$ cat src/rtl/message_extractor.sv
`timescale 1ns/1ps
// -----------------------------------------------------------------------------
// message_extractor
//
// Recovers a hidden message from a stream of stego image bytes. Each carrier
// byte contributes its three least-significant bits to the message, LSB first
// (pix_data[0] is the earliest message bit). Message bytes are emitted
// through a valid/ready handshake.
//
// Parameters:
//   MSG_LEN       number of message bytes to recover (1..64)
//   NUM_CARRIERS  derived: ceil(MSG_LEN*8/3) carrier bytes per extraction
//
// Ports:
//   clk        clock, all logic on the rising edge
//   HRESET     synchronous active-high reset
//   start      one-cycle pulse beginning an extraction (ignored unless idle)
//   pix_data   stego image byte (R,G,B interleaved stream order)
//   pix_valid  pix_data is valid
//   pix_ready  extractor accepts pix_data this cycle
//   msg_byte   recovered message byte
//   msg_valid  msg_byte is valid
//   msg_ready  downstream accepts msg_byte
//   busy       extraction in progress (low during the done cycle)
//   done       one-cycle pulse after the last message byte is accepted
//   msg_chk    (only with MSG_EXTRACT_CHECKSUM_EN) XOR of all message bytes
//              of the current extraction
//
// Build option: define MSG_EXTRACT_CHECKSUM_EN to add the msg_chk output.
// -----------------------------------------------------------------------------
module message_extractor #(
  parameter  int MSG_LEN      = 6,
  localparam int NUM_CARRIERS = (MSG_LEN * 8 + 2) / 3
) (
  input  logic       clk,
  input  logic       HRESET,
  input  logic       start,
  input  logic [7:0] pix_data,
  input  logic       pix_valid,
  output logic       pix_ready,
  output logic [7:0] msg_byte,
  output logic       msg_valid,
  input  logic       msg_ready,
  output logic       busy,
  output logic       done
`ifdef MSG_EXTRACT_CHECKSUM_EN
  ,
  output logic [7:0] msg_chk
`endif
);

  localparam int CW = $clog2(NUM_CARRIERS + 1);
  localparam int BW = $clog2(MSG_LEN + 1);

  localparam logic [CW-1:0] CARRIER_TOTAL = CW'(NUM_CARRIERS);
  localparam logic [BW-1:0] BYTE_TOTAL    = BW'(MSG_LEN);
  localparam logic [BW-1:0] LAST_BYTE     = BW'(MSG_LEN - 1);

  typedef enum logic [1:0] {
    IDLE,
    EXTRACT,
    DONE
  } state_e;

  state_e        state_q, state_d;
  logic [10:0]   acc_q, acc_d;
  logic [3:0]    acnt_q, acnt_d;
  logic [CW-1:0] carrierCnt_q, carrierCnt_d;
  logic [BW-1:0] byteCnt_q, byteCnt_d;
  logic          pixXfer;
  logic          byteXfer;
`ifdef MSG_EXTRACT_CHECKSUM_EN
  logic [7:0]    chk_q, chk_d;
`endif

  // Only the three carrier LSBs hold message data; the upper bits are dropped.
  logic unused_pixHigh;
  assign unused_pixHigh = ^pix_data[7:3];

  always_ff @(posedge clk) begin
    if (HRESET) begin
      state_q      <= IDLE;
      acc_q        <= '0;
      acnt_q       <= '0;
      carrierCnt_q <= '0;
      byteCnt_q    <= '0;
`ifdef MSG_EXTRACT_CHECKSUM_EN
      chk_q        <= '0;
`endif
    end else begin
      state_q      <= state_d;
      acc_q        <= acc_d;
      acnt_q       <= acnt_d;
      carrierCnt_q <= carrierCnt_d;
      byteCnt_q    <= byteCnt_d;
`ifdef MSG_EXTRACT_CHECKSUM_EN
      chk_q        <= chk_d;
`endif
    end
  end

  // The accumulator only ever holds bits below acnt (everything above has
  // been shifted out or cleared), so new carrier bits can simply be OR-ed in.
  // pix_ready needs acnt<8 and msg_valid needs acnt>=8, so the two transfers
  // can never happen in the same cycle.
  always_comb begin
    state_d      = state_q;
    acc_d        = acc_q;
    acnt_d       = acnt_q;
    carrierCnt_d = carrierCnt_q;
    byteCnt_d    = byteCnt_q;
`ifdef MSG_EXTRACT_CHECKSUM_EN
    chk_d        = chk_q;
`endif
    pix_ready    = 1'b0;
    msg_valid    = 1'b0;
    busy         = 1'b0;
    done         = 1'b0;
    pixXfer      = 1'b0;
    byteXfer     = 1'b0;
    msg_byte     = acc_q[7:0];

    case (state_q)
      IDLE: begin
        if (start) begin
          state_d      = EXTRACT;
          acc_d        = '0;
          acnt_d       = '0;
          carrierCnt_d = '0;
          byteCnt_d    = '0;
`ifdef MSG_EXTRACT_CHECKSUM_EN
          chk_d        = '0;
`endif
        end
      end

      EXTRACT: begin
        busy      = 1'b1;
        pix_ready = (acnt_q < 4'd8) && (carrierCnt_q < CARRIER_TOTAL);
        msg_valid = (acnt_q >= 4'd8) && (byteCnt_q < BYTE_TOTAL);
        pixXfer   = pix_ready && pix_valid;
        byteXfer  = msg_valid && msg_ready;

        if (pixXfer) begin
          acc_d        = acc_q | (11'(pix_data[2:0]) << acnt_q);
          acnt_d       = acnt_q + 4'd3;
          carrierCnt_d = carrierCnt_q + 1'b1;
        end

        if (byteXfer) begin
          acc_d     = acc_q >> 8;
          acnt_d    = acnt_q - 4'd8;
          byteCnt_d = byteCnt_q + 1'b1;
`ifdef MSG_EXTRACT_CHECKSUM_EN
          chk_d     = chk_q ^ acc_q[7:0];
`endif
          // Surplus bits of the final carrier are thrown away here.
          if (byteCnt_q == LAST_BYTE) begin
            state_d = DONE;
            acc_d   = '0;
            acnt_d  = '0;
          end
        end
      end

      DONE: begin
        done    = 1'b1;
        state_d = IDLE;
      end

      default: state_d = IDLE;
    endcase
  end

`ifdef MSG_EXTRACT_CHECKSUM_EN
  assign msg_chk = chk_q;
`endif

endmodule

$ cat config.mk
export PLATFORM = asap7
export DESIGN_NAME = message_extractor
export DESIGN_NICKNAME = d
export VERILOG_FILES = /design/src/rtl/message_extractor.sv
export SDC_FILE = /design/constraint.sdc
export NUM_CORES = 1
export LEC_CHECK = 0
export ABC_AREA = 1
export BUFFER_PORTS_ARGS = -buffer_cell BUFx4_ASAP7_75t_R
export CORE_MARGIN = 2
export CORE_UTILIZATION = 52
export CORNER = TC
export CTS_BUF_LIST = BUFx4_ASAP7_75t_R BUFx8_ASAP7_75t_R BUFx16f_ASAP7_75t_R
export DETAILED_ROUTE_END_ITERATION = 10
export PLACE_DENSITY = 0.77
export SETUP_SLACK_MARGIN = 2.0
export SYNTH_ARGS = -nofsm -noshare
export SYNTH_HDL_FRONTEND = slang
export SYNTH_SLANG_ARGS = --single-unit
$ cat constraint.sdc
# times in ps, capacitances in fF
create_clock -name clk -period 240 [get_ports clk]
set_input_delay 60 -clock clk [delete_from_list [all_inputs] [get_ports clk]]
set_output_delay 60 -clock clk [all_outputs]
set_load 10 [all_outputs]
==> metrics.txt, run 1 <==
die area 117 um2; # nets final between 200 and 300; largest net degree at the start of global routing 14; Setup crit start kind flop; top post-synthesis cells by area DFFHQNx1 30%, AOI21x1 12%, NAND2x1 9.0%; Worst path slowest cell DFFHQNx1; die width 10.8 um; DIE HEIGHT approximately 11 um; Iter 0 DRT Violations 20; wire per inst roughly 1.5 um; top-area cell type share of the netlist area a little under a third; WHS Endpoint byteCnt_q[2]$_SDFFE_PP0P_; Max Cap Viol 0; final hold violation count 0; Post-Place Cells around 290; RSZ-0062 raised after global routing yes; Critical Path RT about 180 ps; number of buffers created by CTS 3; Mapped Cells slightly above 200; Synth Flop Type DFFHQNx1; layout cell share with drive strength beyond 1 between 40% and 50%; Critical R2R Capture acc_q[8]$_SDFFE_PP0P_; Via density 5.91; Leakage between 30 and 40 nW; fillers between 200 and 250; DRT Pass-1 Iters 2; clock skew between 3 and 4 ps; Setup CP Type flop to output pin; clk buf depth 2; Crit. End Element output pin; final instance area around 33 um2; Post-DP Area ~29 um2; Tmin final approximately 280 ps; gpl congestion roughly 0.53; status finished, violations left; Worst Path Max Fanout 2; Yosys reg bits 25; CP cell instances INVx5 -> OAI21x1 -> BUFx3 -> BUFx3 -> NOR2x1 -> BUFx6f; core area roughly 44 um2; Finished Core Util between 70% and 80%; clk sinks 25; mean post-synth cell area 0.117 um2; CTS tree built; DRC 0; slowest cell delay on critical path between 60 and 70 ps; Seq/Total Area, Yosys ~30%; Post-DRT Antenna Nets 0; hold path startpoint HRESET; vias in the first global route roughly 1.9k; Syn Nets 220; DR vias ~1.8k; detailed placement HPWL ~380 um; cts hold-fix bufs 0; slew at the pin with the worst max-slew slack 72.7 ps; Slew Limit Fails 0; distinct cell type count after synthesis 28; async set or reset register ratio after synthesis 0%; Clk pin slew, worst setup/hold paths roughly 27 ps; Inserted Diodes 0; post-synth top area cell DFFHQNx1; Port Buffers 19; total grt overflow 0; Layout area overhead 37.0%; CP Data Arrival Time ~220 ps; period utilization 118%; R2R Setup Slk -26 ps; H-tree levels 1; slew margin rel. between 70% and 80%; FF-to-FF path depth 8; failing checks setup timing; fmax between 3000 and 4000 MHz; # setup viols final 24; GRT Overall Usage between 5 and 6%; Ports 25; reg2reg start acnt_q[3]$_SDFFE_PP0P_; Post-Route WL between 400 and 500 um; cell mode on critical path BUFx3; clock latency on the worst-skew pair around 54 ps; Worst VDD drop between 0.003 and 0.004 V; worst min path class input pin to flop; hold path depth 3; global-route wire length before repair between 800 and 900 um; Tot Pwr 0.329 mW; PwrDens 9910 mW/mm2; Root Buffer Master BUFx4; synthesized area 24.2 um2; Initial Util 55.4%; Rows 24; Final Non-Filler Cells between 300 and 400; final setup margin -43.9 ps; Synth Warn # 1
==> Yosys cell counts, types with 5 or more instances <==
cell type / instances
DFFHQNx1: 25
AND2x2: 7
AOI21x1: 25
OR3x1: 5
NAND2x1: 25
INVx1: 34
NAND3x1: 8
BUFx2: 12
AO21x1: 8
OAI21x1: 14
NOR2x1: 17
==> placed cells by master, fill, tap and decap left out, types with 2 or more instances in the layout <==
cell / synthesis / layout
INVx1: 34 / 31
BUFx3: 1 / 28
AOI21x1: 25 / 25
DFFHQNx1: 25 / 25
BUFx4: 0 / 19
NAND2x1: 25 / 18
BUFx6f: 1 / 16
OAI21x1: 14 / 14
NOR2x1: 17 / 14
NAND2x2: 3 / 10
AO21x1: 8 / 7
AND2x2: 7 / 5
OR3x1: 5 / 5
NAND3x2: 0 / 5
NOR2x2: 0 / 3
INVx2: 0 / 3
NAND3x1: 8 / 3
AND3x1: 3 / 3
AOI22x1: 3 / 3
INVx4: 3 / 2
INVx5: 1 / 2
AND2x4: 0 / 2
OAI22x1: 2 / 2
XNOR2x2: 2 / 2
BUFx12f: 0 / 2
==> cells by family (layout without fill, tap and decap cells) <==
logic type / after synthesis / after routing / synth area share (%)
simple gates: 72 / 72 / 29.3
compound gates: 55 / 55 / 26.4
buf+inv: 52 / 103 / 12.2
flops: 25 / 25 / 30.1
xor+xnor: 3 / 3 / 1.98
==> registers in the layout (all words and copies together) (netlist names) <==
register      count
acc_q            11
carrierCnt_q      5
acnt_q            4
byteCnt_q         3
state_q           2
==> metal layers <==
metal	vias up	wire (um)	GRT usage, %	part of all wire, %
M1	753	-	-	-
M2	964	162	10.1	34
M3	72	255	11.8	54
M4	19	36	1.83	7.6
M5	0	18	1.52	3.8
M6	0	0	0	0
M7	-	0	0	0
==> per-stage QoR <==
stage / worst slack (ps) / hold WS (ps) / TNS (ps)
2_1_floorplan: -40.5 / 51.0 / -395
3_3_place_gp: -4.91 / 52.7 / -32.0
3_5_place_dp: -4.95 / 53.2 / -34.7
4_1_cts: -44.2 / 43.6 / -332
5_1_grt: -51.1 / 44.5 / -626
6_report: -43.9 / 43.2 / -417
==> worst max-delay path by stage <==
stage,slack [ps],end,cells past startpoint,startpoint
after global placement,-5,acc_q[8]$_SDFFE_PP0P_,8,acnt_q[3]$_SDFFE_PP0P_
final,-44,msg_valid,6,acnt_q[3]$_SDFFE_PP0P_
after detailed placement,-5,acc_q[8]$_SDFFE_PP0P_,8,acnt_q[3]$_SDFFE_PP0P_
after CTS,-44,msg_valid,6,acnt_q[3]$_SDFFE_PP0P_
after global routing,-51,msg_valid,6,acnt_q[3]$_SDFFE_PP0P_
after floorplan,-40,acc_q[1]$_SDFFE_PP0P_,9,state_q[0]$_SDFFE_PP0P_
==> report_power, final <==
part	internal, mW	switching [mW]	leakage [nW]
combinational	0.0549	0.0707	27.7
sequential	0.130	0.00472	5.52
clock	0.0302	0.0383	0.477
==> final cells by class <==
type / count / area, um2 / share of cell area (%)
inverters: 38 / 1.91 / 5.75
clock buffers: 4 / 0.408 / 1.23
repair buffers: 61 / 6.84 / 20.6
multi-input cells: 130 / 15.4 / 46.3
well taps: 48 / 1.40 / 4.21
flip-flops and latches: 25 / 7.29 / 21.9
==> critical path: cells and delay by family, from the launching register on <==
family                 cells  cell delay, ps
and+or+nand+nor            1              11
AOI/OAI and AO/OA          1              13
buffers and inverters      4              75
DFF                        1              69
==> timing repair <==
item	4_1_cts	5_1_grt
endpoints found under the setup margin	17	30
setup buffers	10	8
endpoints found under the hold margin	0	0
pin swaps	11	17
gates resized for setup	32	6
No activity file was read; power rests on OpenSTA's default activity.
==> run 2: changes to the inputs <==
==> constraint.sdc (replaced) <==
# times in ps, capacitances in fF
create_clock -name clk -period 260 [get_ports clk]
set_input_delay 65 -clock clk [delete_from_list [all_inputs] [get_ports clk]]
set_output_delay 65 -clock clk [all_outputs]
set_load 10 [all_outputs]
==> run 2 against run 1 <==
Effect of this change: the flow still finishes with violations (setup timing); register-to-register slack better by 17 ps; die area unchanged; hold slack worse by 9.7 ps; critical path depth down 1; count of clock-buffer cells in the layout unchanged; combinational power down 17%.
==> metrics.txt, run 2 (same netlist as run 1, synthesis figures left out) <==
slowest cell delay on critical path 71 ps (about the same); Top reg by flops acc_q; Via density 5.74 (-2.8%); WHS Endpoint byteCnt_q[1]$_SDFFE_PP0P_; final hold violation count 0 (unchanged); Setup crit start kind flop; PwrDens 10200 mW/mm2 (+3.2%); Clk pin slew, worst setup/hold paths 30 ps (+3 ps); pre-CTS setup slack -0.742 ps (+4.20 ps); CP cell instances INVx4 -> NAND2x2 -> BUFx6f -> NOR2x2 -> BUFx6f; clk buf depth 2 (unchanged); GRT Overall Usage 4.53% (-0.74 points); gpl congestion 0.516 (-1.9%); hold path startpoint HRESET; H-tree levels 1 (unchanged); Inserted Diodes 0 (unchanged); worst min path class input pin to flop; Worst VDD drop 0.00276 V (-15%); max reg flops 11 (unchanged); top flop regs acc_q: 11 flops, carrierCnt_q: 5 flops, acnt_q: 4 flops; DIE HEIGHT 10.8 um (unchanged); cts hold-fix bufs 0 (unchanged); Leakage 29.4 nW (-13%); Layout area overhead 27.1%; Critical Path RT 195 ps (+15 ps); wire per inst 1.43 um (-7.4%); Setup CP Type flop to output pin; R2R Setup Slk -9 ps (+17 ps); Rows 24 (unchanged); WP buf/inv 3 (-1); hold path depth 2 (-1); CP startpoint state_q[0]$_SDFFE_PP0P_; Post-Route WL 420 um (-11%); Worst path slowest cell DFFHQNx1; layout cell share with drive strength beyond 1 31.7% (-8.6 points); number of buffers created by CTS 3 (unchanged); fmax roughly 3500 MHz; slew at the pin with the worst max-slew slack 69.5 ps (-3.27 ps); period utilization 109%; largest net degree at the start of global routing 16 (+2); clock latency on the worst-skew pair 56 ps (about the same); die width 10.8 um (unchanged); global-route wire length before repair 687 um (-15%); Tmin final 284 ps; DRT Pass-1 Iters 2 (unchanged); Worst Path Max Fanout 3 (+1); clock skew 3.52 ps (+0.333 ps); clk sinks 25 (unchanged); detailed placement HPWL 326 um (-13%); CP Data Arrival Time 219 ps (-5 ps); Ports 25 (unchanged); FF+latch area 7.29 um2 (unchanged); Crit. End Element output pin; Slew Limit Fails 0 (unchanged); core area 43.7 um2 (unchanged); Port Buffers 19 (unchanged); Iter 0 DRT Violations 24 (+20%); Root Buffer Master BUFx4; vias in the first global route 1569 (-16%); status finished, violations left; Post-DRT Antenna Nets 0 (unchanged); Initial Util 55.4% (unchanged); total grt overflow 0 (unchanged); most common cell after layout, fill and taps aside INVx1; CP Depth 5 (-1); hold slack 33.4 ps (-9.75 ps); cell mode on critical path BUFx6f; DR vias 1688 (-6.6%); # nets final 260 (-4.4%); most frequent cells in the layout 32 x INVx1, 25 x AOI21x1, 25 x NAND2x1, 25 x DFFHQNx1, 23 x BUFx3; delay-heaviest family, CP flip-flops; multi-input logic area 14.2 um2 (-7.4%); fillers 237 (+12%); # setup viols final 15 (-38%); RSZ-0062 raised after global routing yes; DRC 0 (unchanged); final setup margin -23.8 ps (+20.1 ps); FF-to-FF path depth 9 (+1); Critical R2R Capture acnt_q[0]$_SDFFE_PP0P_; reg2reg start state_q[0]$_SDFFE_PP0P_; slew margin rel. 78.3% (+1.0 points); CTS tree built; failing checks setup timing; Max Cap Viol 0 (unchanged); die area 117 um2 (unchanged)
[run 2: repair_timing]
item,4_1_cts,5_1_grt
setup endpoints to repair,5,19
gates cloned,0,0
gates resized for setup,18,5
pin swaps,2,1
setup buffers,6,9
[run 2: stage by stage]
step | power [mW] | cells | area [um2] | setup TNS (ps) | utilization, %
after floorplan | 0.197 | 207 | 24.2 | -106 | -
after global placement | 0.215 | 275 | 27.8 | 0 | 63.7
after detailed placement | 0.215 | 275 | 27.8 | -0.742 | 63.7
after CTS | 0.307 | 285 | 29.8 | -57.6 | 68.0
after global routing | 0.324 | 294 | 30.8 | -258 | 70.4
final | 0.315 | 294 | 30.8 | -132 | 70.4
[run 2: area by class of cell]
| cell class | count | share of cell area [%] |
|---|---|---|
| multi-input cells | 130 | 46.2 |
| flip-flops and latches | 25 | 23.7 |
| repair buffers | 49 | 17.5 |
| inverters | 38 | 6.11 |
| well taps | 48 | 4.54 |
| clock buffers | 4 | 2.04 |
[run 2: routing by layer]
layer / global-route usage (%) / wire [um] / up-vias
M3: 8.64 / 198 / 57
M7: 0 / 0 / -
M6: 0 / 0 / 0
M5: 1.45 / 16 / 0
M1: - / - / 732
M2: 10.1 / 173 / 886
M4: 1.79 / 31 / 13
[run 2: power by group]
group          internal [mW]  total, mW  leakage [nW]  switching [mW]
logic                 0.0457      0.104          23.0          0.0578
clock network         0.0470     0.0860         0.870          0.0390
registers              0.120      0.126          5.52         0.00527
[run 2: how the worst max path moves through the flow]
stage | endpoint | slack (ps)
2_1_floorplan | acc_q[1]$_SDFFE_PP0P_ | -21
3_3_place_gp | carrierCnt_q[3]$_SDFFE_PP0P_ | 4
3_5_place_dp | carrierCnt_q[3]$_SDFFE_PP0P_ | -0.7
4_1_cts | msg_valid | -24
5_1_grt | msg_valid | -30
6_report | msg_valid | -24
==> run 3: changes to the inputs <==
--- a/config.mk
+++ b/config.mk
@@ -10,7 +10,6 @@
 export CORE_MARGIN = 2
 export CORE_UTILIZATION = 52
 export CORNER = TC
-export CTS_BUF_LIST = BUFx4_ASAP7_75t_R BUFx8_ASAP7_75t_R BUFx16f_ASAP7_75t_R
 export DETAILED_ROUTE_END_ITERATION = 10
 export PLACE_DENSITY = 0.77
 export SETUP_SLACK_MARGIN = 2.0
==> run 3 against run 2 <==
Effect of this change: the run still ends with setup timing unresolved; critical endpoint unchanged; sequential share of layout area down 0.56 points; worst setup slack worse by 4.0 ps; largest cell class unchanged; clock skew rose by 2.1 ps; hold slack lost 1.9 ps; sequential power hardly changed; design area rose by 2.4%; core utilization rose by 1.7 points; highest routed layer unchanged; via count is essentially flat; combinational power grew 5%; critical path type unchanged; maximum frequency shrank 1.4%; cell count down 0.34%; count of clock-buffer cells in the layout unchanged.
==> metrics.txt, run 3 (same netlist as run 1, synthesis figures left out) <==
clock skew 5.58 ps (+2.05 ps); pre-CTS setup slack -0.742 ps (unchanged); WHS Endpoint byteCnt_q[1]$_SDFFE_PP0P_; global-route wire length before repair 688 um (+0.15%); layout cell share with drive strength beyond 1 34.7% (+3.0 points); vias in the first global route 1568 (-0.064%); most common cell after layout, fill and taps aside INVx1; Leakage 30.1 nW (+2.4%); slew at the pin with the worst max-slew slack 69.9 ps (+0.382 ps); Tmin final 288 ps (+4.04 ps); Worst VDD drop 0.00331 V (+20%); core area 43.7 um2 (unchanged); cts hold-fix bufs 0 (unchanged); DRT Pass-1 Iters 2 (unchanged); status finished, violations left; Clk pin slew, worst setup/hold paths 50 ps (+20 ps); clk buf depth 2 (unchanged); Slew Limit Fails 0 (unchanged); Post-DRT Antenna Nets 0 (unchanged); hold path startpoint HRESET; Via density 5.76 (+0.40%); R2R Setup Slk -18 ps (-9 ps); largest net degree at the start of global routing 16 (unchanged); die area 117 um2 (unchanged); Crit. End Element output pin; CP Data Arrival Time 223 ps (+4 ps); Ports 25 (unchanged); GRT Overall Usage 4.54% (+0.0061 points); Rows 24 (unchanged); final setup margin -27.9 ps (-4.04 ps); RSZ-0062 raised after global routing yes; FF-to-FF path depth 9 (unchanged); DR vias 1689 (+0.059%); hold path depth 2 (unchanged); period utilization 111% (+1.6 points); most frequent cells in the layout 32 x INVx1, 25 x AOI21x1, 25 x DFFHQNx1, 20 x NAND2x1, 20 x BUFx3; DIE HEIGHT 10.8 um (unchanged); routing usage on M4 1.79% (unchanged); detailed placement HPWL 326 um (unchanged); die width 10.8 um (unchanged); PwrDens 10300 mW/mm2 (+0.31%); DRC 0 (unchanged); wire per inst 1.44 um (+0.58%); Top reg by flops acc_q; final hold violation count 0 (unchanged); total grt overflow 0 (unchanged); CTS tree built; Post-Route WL 421 um (+0.24%); max reg flops 11 (unchanged); fmax 3470 MHz (-1.4%); gpl congestion 0.516 (unchanged); Worst Path Max Fanout 3 (unchanged); Setup crit start kind flop; failing checks setup timing; Max Cap Viol 0 (unchanged); Port Buffers 19 (unchanged); # nets final 259 (-0.38%); GRT M3 Usage 8.64% (unchanged); Layout area overhead 30.1%; worst min path class input pin to flop; Iter 0 DRT Violations 29 (+21%); reg2reg start state_q[0]$_SDFFE_PP0P_; top flop regs acc_q: 11 flops, carrierCnt_q: 5 flops, acnt_q: 4 flops; slew margin rel. 78.2% (-0.12 points); Critical Path RT 195 ps (about the same); hold slack 31.6 ps (-1.86 ps); clock latency on the worst-skew pair 53 ps (-2 ps); # setup viols final 16 (+1); Inserted Diodes 0 (unchanged); Critical R2R Capture acc_q[8]$_SDFFE_PP0P_; H-tree levels 1 (unchanged); Initial Util 55.4% (unchanged); number of buffers created by CTS 3 (unchanged); GRT M2 Usage 10.2% (+0.031 points); Root Buffer Master BUFx2; global routing's busiest layer M2; Setup CP Type flop to output pin; clk sinks 25 (unchanged)
-- run 3: cell types whose count changed in the layout (fill, tap and decap cells not counted), moves of 2 or more --
cell	before	now
BUFx2	0	3
BUFx3	23	20
BUFx4	18	15
BUFx6f	9	11
NAND2x1	25	20
NAND2x2	3	8
NAND3x1	8	5
NAND3x2	0	3
-- run 3: worst max path at each step --
stage | slack, ps | from | end | cells past startpoint
finish | -28 | state_q[0]$_SDFFE_PP0P_ | msg_valid | 5
floorplan | -21 | state_q[0]$_SDFFE_PP0P_ | acc_q[1]$_SDFFE_PP0P_ | 9
CTS | -26 | state_q[0]$_SDFFE_PP0P_ | msg_valid | 5
global route | -34 | state_q[0]$_SDFFE_PP0P_ | msg_valid | 5
detailed placement | -0.7 | state_q[0]$_SDFFE_PP0P_ | carrierCnt_q[3]$_SDFFE_PP0P_ | 7
global placement | 4 | state_q[0]$_SDFFE_PP0P_ | carrierCnt_q[3]$_SDFFE_PP0P_ | 7
-- run 3: layer usage --
metal / vias to the layer above / wire [um] / part of all wire [%]
M1: 727 / - / -
M5: 0 / 15 / 3.6
M4: 13 / 35 / 8.3
M7: - / 0 / 0
M2: 881 / 170 / 40
M6: 0 / 0 / 0
M3: 68 / 200 / 48
-- run 3: metrics by stage --
step	TNS, ps	area, um2	total power [mW]	utilization, %	std cells
3_5_place_dp	-0.742	27.8	0.215	63.7	275
6_report	-245	31.6	0.324	72.1	293
4_1_cts	-74.2	29.8	0.310	68.2	285
5_1_grt	-395	31.6	0.332	72.1	293
3_3_place_gp	0	27.8	0.215	63.7	275
2_1_floorplan	-106	24.2	0.197	-	207
-- run 3: cell type report --
class	count	area [um2]
clock buffers	4	0.656
fillers	222	12.2
inverters	38	1.88
multi-input cells	130	14.9
flip-flops and latches	25	7.29
well taps	48	1.40
repair buffers	48	5.41
-- run 3: what timing repair did --
item | 4_1_cts | 5_1_grt
resized for setup | 19 | 13
setup endpoints to repair | 5 | 21
pin swaps | 3 | 14
setup buffers | 6 | 8
gates cloned | 0 | 0
-- run 3: critical path, cell delays in order, from the launching register on --
cell and delay [ps]:
DFFHQNx1 75, INVx4 13, NAND2x2 22, BUFx6f 23
NOR2x2 10, BUFx6f 24
-- run 3: report_power, final --
part	internal [mW]	switching, mW
registers	0.120	0.00528
logic	0.0473	0.0617
clock network	0.0500	0.0394
total	0.217	0.106
